## config.mk

```make
export PLATFORM = asap7
export DESIGN_NAME = mem_arbiter_flat
export DESIGN_NICKNAME = d
export VERILOG_FILES = /design/src/rtl/mem_arbiter_if.sv /design/src/rtl/mem_arbiter.sv /design/src/flat_wrapper.sv
export SDC_FILE = /design/constraint.sdc
export NUM_CORES = 1
export LEC_CHECK = 0
export BUFFER_PORTS_ARGS = -buffer_cell BUFx2_ASAP7_75t_R
export CORE_AREA = 2 2 27.3 20
export CORNER = TC
export CTS_CLUSTER_DIAMETER = 50
export DETAILED_ROUTE_END_ITERATION = 10
export DIE_AREA = 0 0 29.3 22
export MAX_ROUTING_LAYER = M5
export SLEW_MARGIN = 10
export SYNTH_ARGS = -nofsm -noshare
export SYNTH_HDL_FRONTEND = slang
export SYNTH_SLANG_ARGS = --single-unit
```

## constraint.sdc

```tcl
# times in ps, capacitances in fF
create_clock -name clk -period 1740 [get_ports clk]
set_input_delay 522 -clock clk [delete_from_list [all_inputs] [get_ports clk]]
set_output_delay 522 -clock clk [all_outputs]
set_load 5 [all_outputs]
```

## src/rtl/mem_arbiter_if.sv

```systemverilog
// rtl/mem_arbiter_if.sv - request/wait_for_mem memory port bundle
//
// Purpose: one memory access port. The master side raises a one-cycle req
//   with addr/wdata/access_type/access_size; the slave side answers with
//   wait_for_mem (busy) and rdata.
// Ports (signals):
//   req          master->slave  one-cycle request pulse
//   addr         master->slave  access address
//   wdata        master->slave  write data
//   access_type  master->slave  0 = read, 1 = write
//   access_size  master->slave  0 = 32-bit, 1 = 16-bit, 2 = 8-bit
//   wait_for_mem slave->master  access pending or in flight
//   rdata        slave->master  read data
interface mem_arbiter_if #(
  parameter int ADDR_WIDTH = 32,
  parameter int DATA_WIDTH = 32
);
  logic                  req;
  logic [ADDR_WIDTH-1:0] addr;
  logic [DATA_WIDTH-1:0] wdata;
  logic                  access_type;
  logic [1:0]            access_size;
  logic                  wait_for_mem;
  logic [DATA_WIDTH-1:0] rdata;

  modport master (
    output req, addr, wdata, access_type, access_size,
    input  wait_for_mem, rdata
  );

  modport slave (
    input  req, addr, wdata, access_type, access_size,
    output wait_for_mem, rdata
  );
endinterface

```

## src/rtl/mem_arbiter.sv

```systemverilog
// rtl/mem_arbiter.sv - two-port round-robin/fixed-priority MainMem arbiter
//
// Purpose: shares one MainMem port between port 0 (CPU) and port 1
//   (DMA/debug loader). Requests are latched per port, arbitrated and
//   serialised onto the MainMem req/wait_for_mem handshake.
// Ports:
//   clk        in   system clock
//   rst        in   asynchronous active-high reset
//   p0         slave  port 0 requester interface
//   p1         slave  port 1 requester interface
//   mem        master MainMem interface
//   proto_err  out  sticky: a req arrived while that port was still busy
module mem_arbiter #(
  parameter int ADDR_WIDTH     = 32,
  parameter int DATA_WIDTH     = 32,
  parameter bit FIXED_PRIORITY = 1'b0
) (
  input  logic          clk,
  input  logic          rst,
  mem_arbiter_if.slave  p0,
  mem_arbiter_if.slave  p1,
  mem_arbiter_if.master mem,
  output logic          proto_err
);

  typedef enum logic [1:0] {
    ST_IDLE  = 2'd0,
    ST_ISSUE = 2'd1,
    ST_WAIT  = 2'd2
  } state_t;

  // Per-port views of the two requester interfaces so the accept logic
  // can be written once as a loop.
  logic [1:0]            req_in;
  logic [ADDR_WIDTH-1:0] addr_in  [2];
  logic [DATA_WIDTH-1:0] wdata_in [2];
  logic [1:0]            type_in;
  logic [1:0]            size_in  [2];

  assign req_in      = {p1.req, p0.req};
  assign addr_in[0]  = p0.addr;
  assign addr_in[1]  = p1.addr;
  assign wdata_in[0] = p0.wdata;
  assign wdata_in[1] = p1.wdata;
  assign type_in     = {p1.access_type, p0.access_type};
  assign size_in[0]  = p0.access_size;
  assign size_in[1]  = p1.access_size;

  // Latched request fields; pend_q doubles as the port's wait output.
  logic [1:0]            pend_q;
  logic [ADDR_WIDTH-1:0] addr_q  [2];
  logic [DATA_WIDTH-1:0] wdata_q [2];
  logic [1:0]            type_q;
  logic [1:0]            size_q  [2];
  logic [DATA_WIDTH-1:0] rdata_q [2];

  state_t                state_q;
  logic                  grant_q;
  logic                  last_grant_q;
  logic                  mem_req_q;
  logic [ADDR_WIDTH-1:0] mem_addr_q;
  logic [DATA_WIDTH-1:0] mem_wdata_q;
  logic                  mem_type_q;
  logic [1:0]            mem_size_q;
  logic                  pick;

  assign p0.wait_for_mem = pend_q[0];
  assign p1.wait_for_mem = pend_q[1];
  assign p0.rdata        = rdata_q[0];
  assign p1.rdata        = rdata_q[1];

  assign mem.req         = mem_req_q;
  assign mem.addr        = mem_addr_q;
  assign mem.wdata       = mem_wdata_q;
  assign mem.access_type = mem_type_q;
  assign mem.access_size = mem_size_q;

  // Winner among pending ports. On a tie, round-robin favours the port that
  // was not granted last; fixed priority always favours port 0.
  always_comb begin
    pick = 1'b0;
    if (pend_q[0] && pend_q[1]) begin
      pick = FIXED_PRIORITY ? 1'b0 : ~last_grant_q;
    end else if (pend_q[1]) begin
      pick = 1'b1;
    end
  end

  always_ff @(posedge clk or posedge rst) begin
    if (rst) begin
      pend_q       <= 2'b00;
      type_q       <= 2'b00;
      state_q      <= ST_IDLE;
      grant_q      <= 1'b0;
      last_grant_q <= 1'b1;
      mem_req_q    <= 1'b0;
      mem_addr_q   <= '0;
      mem_wdata_q  <= '0;
      mem_type_q   <= 1'b0;
      mem_size_q   <= 2'b00;
      proto_err    <= 1'b0;
      for (int i = 0; i < 2; i++) begin
        addr_q[i]  <= '0;
        wdata_q[i] <= '0;
        size_q[i]  <= 2'b00;
        rdata_q[i] <= '0;
      end
    end else begin
      // Accept: a port can only hold one access. A req while busy is a
      // requester protocol violation; its fields are discarded.
      for (int i = 0; i < 2; i++) begin
        if (req_in[i]) begin
          if (pend_q[i]) begin
            proto_err <= 1'b1;
          end else begin
            pend_q[i]  <= 1'b1;
            addr_q[i]  <= addr_in[i];
            wdata_q[i] <= wdata_in[i];
            type_q[i]  <= type_in[i];
            size_q[i]  <= size_in[i];
          end
        end
      end

      case (state_q)
        ST_IDLE: begin
          mem_req_q <= 1'b0;
          if (pend_q != 2'b00) begin
            grant_q      <= pick;
            last_grant_q <= pick;
            mem_addr_q   <= addr_q[pick];
            mem_wdata_q  <= wdata_q[pick];
            mem_type_q   <= type_q[pick];
            mem_size_q   <= size_q[pick];
            mem_req_q    <= 1'b1;
            state_q      <= ST_ISSUE;
          end
        end

        ST_ISSUE: begin
          mem_req_q <= 1'b0;
          state_q   <= ST_WAIT;
        end

        ST_WAIT: begin
          mem_req_q <= 1'b0;
          // The granted port is pending, so its accept branch above cannot
          // fire in the same cycle; clearing pend here never races it.
          if (!mem.wait_for_mem) begin
            if (!mem_type_q) begin
              rdata_q[grant_q] <= mem.rdata;
            end
            pend_q[grant_q] <= 1'b0;
            state_q         <= ST_IDLE;
          end
        end

        default: begin
          mem_req_q <= 1'b0;
          state_q   <= ST_IDLE;
        end
      endcase
    end
  end

endmodule

```

## src/flat_wrapper.sv

```systemverilog
// flat-port wrapper written by rule: the top's interface ports become plain ports
module mem_arbiter_flat 
#(
  parameter int ADDR_WIDTH     = 32,
  parameter int DATA_WIDTH     = 32,
  parameter bit FIXED_PRIORITY = 1'b0
)
  (clk, rst, proto_err, p0_req, p0_addr, p0_wdata, p0_access_type, p0_access_size, p0_wait_for_mem, p0_rdata, p1_req, p1_addr, p1_wdata, p1_access_type, p1_access_size, p1_wait_for_mem, p1_rdata, mem_req, mem_addr, mem_wdata, mem_access_type, mem_access_size, mem_wait_for_mem, mem_rdata);
  mem_arbiter_if #(.ADDR_WIDTH(ADDR_WIDTH), .DATA_WIDTH(DATA_WIDTH)) p0_i ();
  mem_arbiter_if #(.ADDR_WIDTH(ADDR_WIDTH), .DATA_WIDTH(DATA_WIDTH)) p1_i ();
  mem_arbiter_if #(.ADDR_WIDTH(ADDR_WIDTH), .DATA_WIDTH(DATA_WIDTH)) mem_i ();
  input  logic clk;
  input  logic rst;
  output logic proto_err;
  input wire logic [$bits(p0_i.req)-1:0] p0_req;
  input wire logic [$bits(p0_i.addr)-1:0] p0_addr;
  input wire logic [$bits(p0_i.wdata)-1:0] p0_wdata;
  input wire logic [$bits(p0_i.access_type)-1:0] p0_access_type;
  input wire logic [$bits(p0_i.access_size)-1:0] p0_access_size;
  output wire logic [$bits(p0_i.wait_for_mem)-1:0] p0_wait_for_mem;
  output wire logic [$bits(p0_i.rdata)-1:0] p0_rdata;
  input wire logic [$bits(p1_i.req)-1:0] p1_req;
  input wire logic [$bits(p1_i.addr)-1:0] p1_addr;
  input wire logic [$bits(p1_i.wdata)-1:0] p1_wdata;
  input wire logic [$bits(p1_i.access_type)-1:0] p1_access_type;
  input wire logic [$bits(p1_i.access_size)-1:0] p1_access_size;
  output wire logic [$bits(p1_i.wait_for_mem)-1:0] p1_wait_for_mem;
  output wire logic [$bits(p1_i.rdata)-1:0] p1_rdata;
  output wire logic [$bits(mem_i.req)-1:0] mem_req;
  output wire logic [$bits(mem_i.addr)-1:0] mem_addr;
  output wire logic [$bits(mem_i.wdata)-1:0] mem_wdata;
  output wire logic [$bits(mem_i.access_type)-1:0] mem_access_type;
  output wire logic [$bits(mem_i.access_size)-1:0] mem_access_size;
  input wire logic [$bits(mem_i.wait_for_mem)-1:0] mem_wait_for_mem;
  input wire logic [$bits(mem_i.rdata)-1:0] mem_rdata;
  assign p0_i.req = p0_req;
  assign p0_i.addr = p0_addr;
  assign p0_i.wdata = p0_wdata;
  assign p0_i.access_type = p0_access_type;
  assign p0_i.access_size = p0_access_size;
  assign p0_wait_for_mem = p0_i.wait_for_mem;
  assign p0_rdata = p0_i.rdata;
  assign p1_i.req = p1_req;
  assign p1_i.addr = p1_addr;
  assign p1_i.wdata = p1_wdata;
  assign p1_i.access_type = p1_access_type;
  assign p1_i.access_size = p1_access_size;
  assign p1_wait_for_mem = p1_i.wait_for_mem;
  assign p1_rdata = p1_i.rdata;
  assign mem_req = mem_i.req;
  assign mem_addr = mem_i.addr;
  assign mem_wdata = mem_i.wdata;
  assign mem_access_type = mem_i.access_type;
  assign mem_access_size = mem_i.access_size;
  assign mem_i.wait_for_mem = mem_wait_for_mem;
  assign mem_i.rdata = mem_rdata;
  mem_arbiter #(.ADDR_WIDTH(ADDR_WIDTH), .DATA_WIDTH(DATA_WIDTH), .FIXED_PRIORITY(FIXED_PRIORITY)) u_core (.clk(clk), .rst(rst), .p0(p0_i), .p1(p1_i), .mem(mem_i), .proto_err(proto_err));
endmodule
```

==> impl_metrics.csv, run 1 <==
group,metric,value,unit
cts,cts_tree,"done",
worst_setup_path,startpoint_type,"primary input",
timing,hold_violations,0,
floorplan,die_y,22,um
cts,cts_sinks,273,
logic_synthesis,yosysWarnings,1,
timing,final.setup_skew,9.25,ps
route,first_pass_iters,4,
timing,setup_viol,0,
run_status,status,"finished clean",
cells_and_area,final_nets,1811,
worst_setup_path,crit_required,1846,ps
timing,relSlewSlack,18.0,%
route,drtIter0Drc,421,
timing,period_minus_slack,787,ps
worst_setup_path,cp-end-kind,"asynchronous set/reset pin",
global_routing,globalRouteOverflowTotal,0,
worst_setup_path,worstSetupPathType,"primary input to asynchronous set/reset pin",
route,wl_per_cell,2.41,um
global_routing,track_usage,10.3,%
worst_setup_path,crit_slowest_cell,"BUFx3",
floorplan,rows,66,
timing,period_share,45.2,%
route,viasPerCell,6.60,
logic_synthesis,synth-seq-cells,273,
logic_synthesis,synth_area_leaders,"DFFASRHQNx1 (58%), OA21x2 (11%), NAND2x1 (9.8%)",
route,routed_wl,4.37,mm
worst_setup_path,arrival,893,ps
floorplan,die_w,29.3,um
logic_synthesis,synth_xor_area_share,0,%
run,drv_cap,0,
cts,clockBufferDepth,3,
placed_design,dp_hpwl,3.07,mm
worst_setup_path,crit_cells,4,
timing,setup_tns,0,ps
worst_setup_path,r2r-end,"u_core.wdata_q[30]",
logic_synthesis,synth_simple_gate_area_share,13.8,%
cells_and_area,syn_to_final_growth,22.4,%
logic_synthesis,synth_area_leader_cell,"DFFASRHQNx1",
logic_synthesis,avgSynthCellArea,0.161,um^2
worst_setup_path,slowest_delay,97,ps
power_and_ir_drop,p_leak,140,nW
logic_synthesis,synth_comb_area_leader,"compound AO/OA/AOI/OAI gates",
route,drc,0,
timing,grt_setup_unrepaired,"false",
cts,post_cts_resized,0,
cts,clkTransAtPathRegs,27,ps
placed_design,pre_cts_ws,898,ps
global_routing,grt_pass1_wl,6.50,mm
placed_design,gp_congestion,0.574,
cells_and_area,drive_above_1_share,37.6,%
logic_synthesis,synthCells,1105,
floorplan,pin_count,306,
worst_setup_path,setup.worst_path.start,"rst",
cts,cts.hold.buffers_added,0,
timing,drv_slew,0,
worst_setup_path,cp_cell_sequence,"BUFx2, INVx4, BUFx10, BUFx3",
global_routing,grt_max_degree,122,
route,vias,11981,
worst_setup_path,rr_startpoint,"u_core.pend_q[1]",
route,antenna_left,0,
power_and_ir_drop,p_per_area,4660,mW/mm^2
worst_setup_path,crit_fanout,121,
logic_synthesis,synth_compound_area_share,20.6,%
logic_synthesis,synth_fa_ha_area_share,0,%
floorplan,initial_core_util,39.5,%
global_routing,grt_pass1_vias,11093,
floorplan,fp.coreArea,449,um^2
cts,clock_latency,89,ps
timing,max_freq,1270,MHz
logic_synthesis,synth.distinct_cells,23,
floorplan,die-area,645,um^2
worst_setup_path,reg2reg_depth,3,
cts,cts_made_buffers,16,
timing,finalWorstSetupSlack,953,ps
worst_hold_path,min_path_type,"flop to flop",
power_and_ir_drop,ir_worst_vdd,1.09,mV
cells_and_area,num_antenna_cells,0,
logic_synthesis,syn_area,178,um^2
cts,htreeDepth,1,
timing,tightest_slew,262,ps
worst_setup_path,crit_family,"buffers and inverters",
worst_setup_path,ff2ff_setup_slack,1334,ps
logic_synthesis,yosys.area.top_type_share,58.2,%
cts,clockRootBuffer,"BUFx8",
cts,postCtsSetupBuffers,0,
worst_setup_path,path_buf_inv,4,
placed_design,io_buffer_count,305,
logic_synthesis,ys_seq_area_share,58.2,%
worst_setup_path,cp-endpoint,"u_core.wdata_q[59]",
==> power breakdown <==
| part | switching [W] | internal (W) | leakage [nW] |
|---|---|---|---|
| clock network | 0.0000650 | 0.0000746 | 9.79 |
| registers | 0.0000664 | 0.000328 | 51.6 |
| logic | 0.000263 | 0.000217 | 78.9 |
| total | 0.000394 | 0.000619 | 140 |
==> cells by family after synthesis <==
group | Yosys count
buf+inv | 214
other cells | 1
simple gates | 278
flops | 273
compound gates | 339
==> cells in the final DEF, fill, tap and decap left out, types with 14 or more instances in the layout <==
| cell | synthesis | routed |
|---|---|---|
| TIEHIx1 | 1 | 273 |
| OAI22x1 | 67 | 67 |
| AND2x2 | 68 | 68 |
| BUFx2 | 41 | 308 |
| BUFx16f | 0 | 14 |
| OA21x2 | 200 | 200 |
| DFFASRHQNx1 | 273 | 273 |
| NAND2x1 | 200 | 200 |
| INVx1 | 138 | 137 |
| AO21x1 | 69 | 68 |
==> sequential cells by signal, summed over array words and instances (netlist names), 4 cells and up <==
signal,count
u_core.addr_q,64
u_core.wdata_q,64
u_core.mem.addr,32
u_core.mem.wdata,32
u_core.p0.rdata,32
u_core.p1.rdata,32
u_core.size_q,4
==> layer usage <==
| metal | wire length, um | track usage, % |
|---|---|---|
| M2 | 1660 | 17.9 |
| M3 | 1980 | 15.1 |
| M4 | 412 | 2.87 |
| M5 | 316 | 3.16 |
| M6 | 0 | - |
| M7 | 0 | - |
==> through the flow <==
step / instances / power [W] / util (%) / hold WS [ps] / instance area, um^2
detailed placement: 1788 / 0.000884 / 47.0 / 56.6 / 211
global placement: 1788 / 0.000881 / 47.0 / 57.0 / 211
global route: 1816 / 0.00105 / 48.4 / 57.5 / 218
CTS: 1816 / 0.00102 / 48.4 / 56.5 / 218
finish: 1816 / 0.00101 / 48.4 / 56.0 / 218
floorplan: 1377 / 0.000798 / - / 55.0 / 190
==> worst register-to-register path: stages (launching register included) <==
cell and delay, ps:
DFFASRHQNx1 83, NAND2x1 99, BUFx3 102, OA21x2 102
==> worst min-delay path by stage <==
stage / start / endpoint / slack (ps) / cells past startpoint
2_1_floorplan: u_core.mem.addr[22] / u_core.mem.addr[22] / 55 / 1
3_3_place_gp: u_core.mem.addr[19] / u_core.mem.addr[19] / 57 / 1
3_5_place_dp: u_core.mem.addr[11] / u_core.mem.addr[11] / 57 / 1
4_1_cts: u_core.mem.addr[18] / u_core.mem.addr[18] / 56 / 1
5_1_grt: u_core.mem.addr[21] / u_core.mem.addr[21] / 58 / 1
6_report: u_core.mem.wdata[8] / u_core.mem.wdata[8] / 56 / 1
==> synth_stat cells <==
master / n
DFFASRHQNx1: 273
NAND2x1: 200
OA21x2: 200
INVx1: 138
AO21x1: 69
AND2x2: 68
OAI22x1: 67
BUFx2: 41
BUFx3: 19
BUFx6f: 10
BUFx12f: 3
INVx2: 3
NOR2x1: 2
OR4x1: 2
OR5x1: 2
AND3x1: 1
AO221x1: 1
AO32x1: 1
NAND2x2: 1
OAI21x1: 1
OR2x2: 1
OR3x1: 1
TIEHIx1: 1
==> final cells by class <==
class	count	area [um^2]
Clock buffer	25	6.20
Clock inverter	3	0.262
Inverter	141	6.28
Multi-Input combinational cell	617	61.1
Timing Repair Buffer	318	23.5
Sequential cell	273	103
Tap cell	166	4.84
Fill cell	2433	232
Tie cell	273	11.9
(Power assumes the default switching activity.)
==> run 2, diff against run 1 <==
clock period = 647 ps   (was 1740 ps; I/O delays follow)
==> run 2 against run 1 <==
Against the previous run: power rose to 2.7 times the previous value; worst hold slack about the same; clock skew down 2.0 ps; setup slack worse by 730 ps; die area unchanged; critical endpoint is now p1_wait_for_mem; non-clock buffer count up 4; register-to-register slack worse by 1000 ps; via count unchanged.
==> impl_metrics.csv, run 2 (synthesis results as in run 1) <==
group,metric,value,unit
floorplan,fp.coreArea,449,um^2
route,wl_per_cell,2.41,um
worst_setup_path,r2r-end,"u_core.mem.wdata[29]",
cts,cts_tree,"done",
worst_setup_path,ff2ff_setup_slack,295,ps
timing,max_freq,2330,MHz
worst_setup_path,cp-end-kind,"primary output",
worst_setup_path,arrival,235,ps
cells_and_area,drive_above_1_share,37.7,%
floorplan,pin_count,306,
global_routing,grt_max_degree,135,
cts,cts.hold.buffers_added,0,
placed_design,io_buffer_count,305,
floorplan,die-area,645,um^2
route,antenna_left,0,
timing,drv_slew,0,
power_and_ir_drop,p_leak,144,nW
worst_setup_path,crit_family,"flip-flops",
route,vias,11981,
route,routed_wl,4.38,mm
cts,cts_sinks,273,
worst_setup_path,cp_cell_sequence,"INVx1, BUFx2",
global_routing,grt_pass1_wl,6.56,mm
worst_setup_path,crit_required,453,ps
timing,tightest_slew,273,ps
global_routing,track_usage,10.4,%
cells_and_area,layout_common_cells,"BUFx2 (306), DFFASRHQNx1 (273), TIEHIx1 (273), NAND2x1 (200), OA21x2 (200)",
worst_setup_path,reg2reg_depth,5,
route,viasPerCell,6.59,
global_routing,grt_use_m2,18.2,%
worst_setup_path,path_buf_inv,2,
cts,clock_latency,85,ps
timing,relSlewSlack,14.6,%
cells_and_area,top_regs,"u_core.addr_q x64, u_core.wdata_q x64",
run,drv_cap,0,
worst_hold_path,min_path_type,"flop to flop",
cts,clkTransAtPathRegs,17,ps
global_routing,gr-usage-m4,3.29,%
timing,setup_viol,0,
global_routing,grt_pass1_vias,11016,
cts,clockRootBuffer,"BUFx8",
power_and_ir_drop,ir_worst_vdd,4.79,mV
cts,clockBufferDepth,3,
timing,period_minus_slack,429,ps
power_and_ir_drop,p_per_area,12500,mW/mm^2
worst_setup_path,startpoint_type,"flop",
route,drc,0,
cells_and_area,syn_to_final_growth,23.1,%
floorplan,die_w,29.3,um
worst_setup_path,crit_slowest_cell,"DFFASRHQNx1",
timing,hold_violations,0,
worst_setup_path,cp-endpoint,"p1_wait_for_mem",
worst_setup_path,worstSetupPathType,"flop to primary output",
route,first_pass_iters,4,
cells_and_area,final_nets,1815,
timing,grt_setup_unrepaired,"false",
placed_design,gp_congestion,0.569,
global_routing,grt_util_m3,14.7,%
power_and_ir_drop,power,0.00273,W
worst_setup_path,slowest_delay,83,ps
timing,period_share,66.2,%
worst_setup_path,setup.worst_path.start,"u_core.pend_q[1]",
worst_setup_path,rr_startpoint,"u_core.state_q[1]",
placed_design,dp_hpwl,3.04,mm
floorplan,die_y,22,um
floorplan,initial_core_util,39.5,%
timing,setup_tns,0,ps
worst_setup_path,crit_cells,2,
cts,postCtsSetupBuffers,0,
cts,htreeDepth,1,
cts,cts_made_buffers,16,
cells_and_area,num_antenna_cells,0,
route,drtIter0Drc,244,
run_status,status,"finished clean",
cells_and_area,final_common_cell,"BUFx2",
global_routing,globalRouteOverflowTotal,0,
timing,final.setup_skew,7.25,ps
floorplan,rows,66,
worst_setup_path,crit_fanout,6,
cts,post_cts_resized,0,
global_routing,busiest_layer,"M2",
[run 2: how the worst min path moves through the flow]
| stage | start | slack, ps | to | depth (start not counted) |
|---|---|---|---|---|
| 3_5_place_dp | u_core.mem.wdata[2] | 57 | u_core.mem.wdata[2] | 1 |
| 5_1_grt | u_core.mem.wdata[12] | 58 | u_core.mem.wdata[12] | 1 |
| 2_1_floorplan | u_core.mem.addr[22] | 55 | u_core.mem.addr[22] | 1 |
| 3_3_place_gp | u_core.mem.addr[5] | 57 | u_core.mem.addr[5] | 1 |
| 4_1_cts | u_core.mem.wdata[12] | 56 | u_core.mem.wdata[12] | 1 |
| 6_report | u_core.mem.wdata[12] | 56 | u_core.mem.wdata[12] | 1 |
[run 2: power breakdown]
group | switching [W] | internal, W
combinational | 0.000707 | 0.000587
clock | 0.000177 | 0.000197
sequential | 0.000178 | 0.000883
[run 2: cell type report]
class,instances,area (um^2)
clock buffers,23,6.02
multi-input cells,617,61.1
flip-flops and latches,273,103
repair buffers,322,24.8
inverters,141,6.34
well taps,166,4.84
clock inverters,4,0.350
fillers,2364,231
tie cells,273,11.9
[run 2: stage by stage]
| stage | cell area [um^2] | hold WS, ps | setup WS, ps | instances | util, % |
|---|---|---|---|---|---|
| final | 219 | 56.0 | 218 | 1819 | 48.7 |
| after global routing | 219 | 57.5 | 208 | 1819 | 48.7 |
| after CTS | 218 | 56.4 | 213 | 1817 | 48.5 |
| after detailed placement | 212 | 56.8 | 187 | 1790 | 47.1 |
| after global placement | 212 | 56.9 | 189 | 1790 | 47.1 |
| after floorplan | 190 | 55.0 | 105 | 1377 | - |
[run 2: layer usage]
layer	wire length, um	vias to the layer above
M5	332	0
M6	0	0
M7	0	-
M2	1670	6735
M3	1920	695
M4	450	217
M1	-	4334
==> run 3, diff against run 2 <==
clock period = 388 ps   (was 647 ps; I/O delays follow)
==> run 3 against run 2 <==
Against the previous run: first-iteration DRC count is 27% higher; final cell count rose by 0.77%; clock skew grew 1.2 ps; critical path depth stayed put; global-route usage up 0.099 points; count of clock-buffer cells in the layout increased by 3; wire length grew 0.94%; via count shrank 0.47%; sequential share of layout area decreased by 0.25 points; register-to-register slack worse by 220 ps; setup slack worse by 180 ps; flip-flop and latch count stayed put; critical path type unchanged.
==> impl_metrics.csv, run 3 (synthesis results as in run 1) <==
group,metric,value,unit
run_status,status,"finished clean",
route,drc,0,
timing,finalWorstSetupSlack,36.8,ps
cts,postCtsSetupBuffers,0,
timing,grt_setup_unrepaired,"false",
floorplan,die_w,29.3,um
global_routing,grt_pass1_wl,6.62,mm
power_and_ir_drop,power,0.00456,W
worst_setup_path,crit_fanout,6,
global_routing,grt_max_degree,72,
cells_and_area,drive_above_1_share,38.3,%
timing,hold_violations,0,
worst_setup_path,startpoint_type,"flop",
worst_setup_path,rr_startpoint,"u_core.state_q[0]",
floorplan,fp.coreArea,449,um^2
cts,cts_made_buffers,16,
route,vias,11925,
placed_design,gp_congestion,0.600,
timing,max_freq,2850,MHz
cts,clock_latency,89,ps
worst_setup_path,worstSetupPathType,"flop to primary output",
timing,drv_slew,0,
worst_setup_path,ff2ff_setup_slack,77,ps
worst_setup_path,cp-end-kind,"primary output",
cts,cts.hold.buffers_added,0,
global_routing,grt_pass1_vias,11166,
timing,period_share,90.5,%
power_and_ir_drop,ir_worst_vdd,4.32,mV
cts,clockBufferDepth,3,
timing,relSlewSlack,23.7,%
floorplan,die_y,22,um
cts,cts_tree,"done",
route,wl_m2,1.68,mm
cells_and_area,syn_to_final_growth,23.8,%
floorplan,pin_count,306,
timing,setup_tns,0,ps
power_and_ir_drop,p_per_area,20700,mW/mm^2
worst_setup_path,reg2reg_depth,5,
cts,clkTransAtPathRegs,19,ps
power_and_ir_drop,p_leak,145,nW
floorplan,initial_core_util,39.5,%
worst_hold_path,min_path_type,"primary input to asynchronous set/reset pin",
route,first_pass_iters,4,
cells_and_area,final_cells,1833,
cts,clockRootBuffer,"BUFx8",
run,drv_cap,0,
cells_and_area,top_regs,"u_core.addr_q x64, u_core.wdata_q x64",
route,viasPerCell,6.51,
global_routing,globalRouteOverflowTotal,0,
timing,setup_viol,0,
timing,final.setup_skew,8.44,ps
floorplan,die-area,645,um^2
route,wl_per_cell,2.41,um
timing,period_minus_slack,351,ps
worst_setup_path,arrival,235,ps
placed_design,io_buffer_count,305,
cells_and_area,num_antenna_cells,0,
route,m3WireLength,1.98,mm
global_routing,track_usage,10.5,%
placed_design,placedCellCount,1805,
route,antenna_left,0,
worst_setup_path,r2r-end,"u_core.p1.rdata[24]",
timing,tightest_slew,244,ps
placed_design,dp_hpwl,3.18,mm
route,wl_m4,472,um
route,routed_wl,4.42,mm
cts,htreeDepth,1,
cells_and_area,postLayoutCellArea,220,um^2
cts,post_cts_resized,0,
placed_design,pre_cts_ws,41.4,ps
cells_and_area,final_nets,1828,
route,drtIter0Drc,309,
cells_and_area,final_common_cell,"BUFx2",
cts,cts_sinks,273,
placed_design,dpl_cell_area,214,um^2
floorplan,rows,66,
cells_and_area,layout_common_cells,"BUFx2 (310), DFFASRHQNx1 (273), TIEHIx1 (273), NAND2x1 (200), OA21x2 (200)",
worst_setup_path,crit_required,272,ps
==> run 3: cell types whose count changed in the layout (fill, tap and decap cells not counted) <==
cell / change
INVx5: -2
INVx3: -1
BUFx3: +2
BUFx24: -2
BUFx8: -1
BUFx2: +4
BUFx6f: +13
INVx6: +1
==> run 3: worst max-delay path, stage by stage (launching register included) <==
cell and delay (ps):
DFFASRHQNx1 83, INVx1 30, BUFx2 35
==> run 3: power by group <==
part           total (W)  switching [W]  internal [W]
Sequential       0.00177       0.000300       0.00147
Combinational    0.00217        0.00118      0.000987
Clock           0.000616       0.000288      0.000328
Total            0.00456        0.00177       0.00279
==> run 3: worst max path at each step <==
stage                           from             endpoint  cells after the start
floorplan                        rst  u_core.last_grant_q                      1
global placement    mem_wait_for_mem  u_core.p1.rdata[21]                      5
detailed placement  mem_wait_for_mem  u_core.p1.rdata[24]                      5
CTS                 u_core.pend_q[1]      p1_wait_for_mem                      2
global route        u_core.pend_q[1]      p1_wait_for_mem                      2
finish              u_core.pend_q[1]      p1_wait_for_mem                      2
==> run 3: metal layers <==
| metal | part of all wire (%) | track usage, % | up-vias |
|---|---|---|---|
| M7 | 0 | - | - |
| M6 | 0 | - | 0 |
| M5 | 6.5 | 2.71 | 0 |
| M4 | 11 | 3.50 | 218 |
| M3 | 45 | 15.1 | 684 |
| M2 | 38 | 18.3 | 6662 |
| M1 | - | - | 4361 |
==> run 3: metrics by stage <==
stage | util (%) | hold slack (ps)
floorplan | - | 55.0
global placement | 47.5 | 56.9
detailed placement | 47.5 | 56.9
CTS | 49.0 | 43.7
global route | 49.0 | 33.1
finish | 49.0 | 36.1
==> run 3: final cells by class <==
type / count / area [um^2]
clock buffer: 26 / 6.14
clock inverter: 2 / 0.190
fill: 2370 / 229
inverter: 141 / 6.34
multi-input combinational: 617 / 61.1
sequential: 273 / 103
tap: 166 / 4.84
tie: 273 / 11.9
timing repair buffer: 335 / 26.0
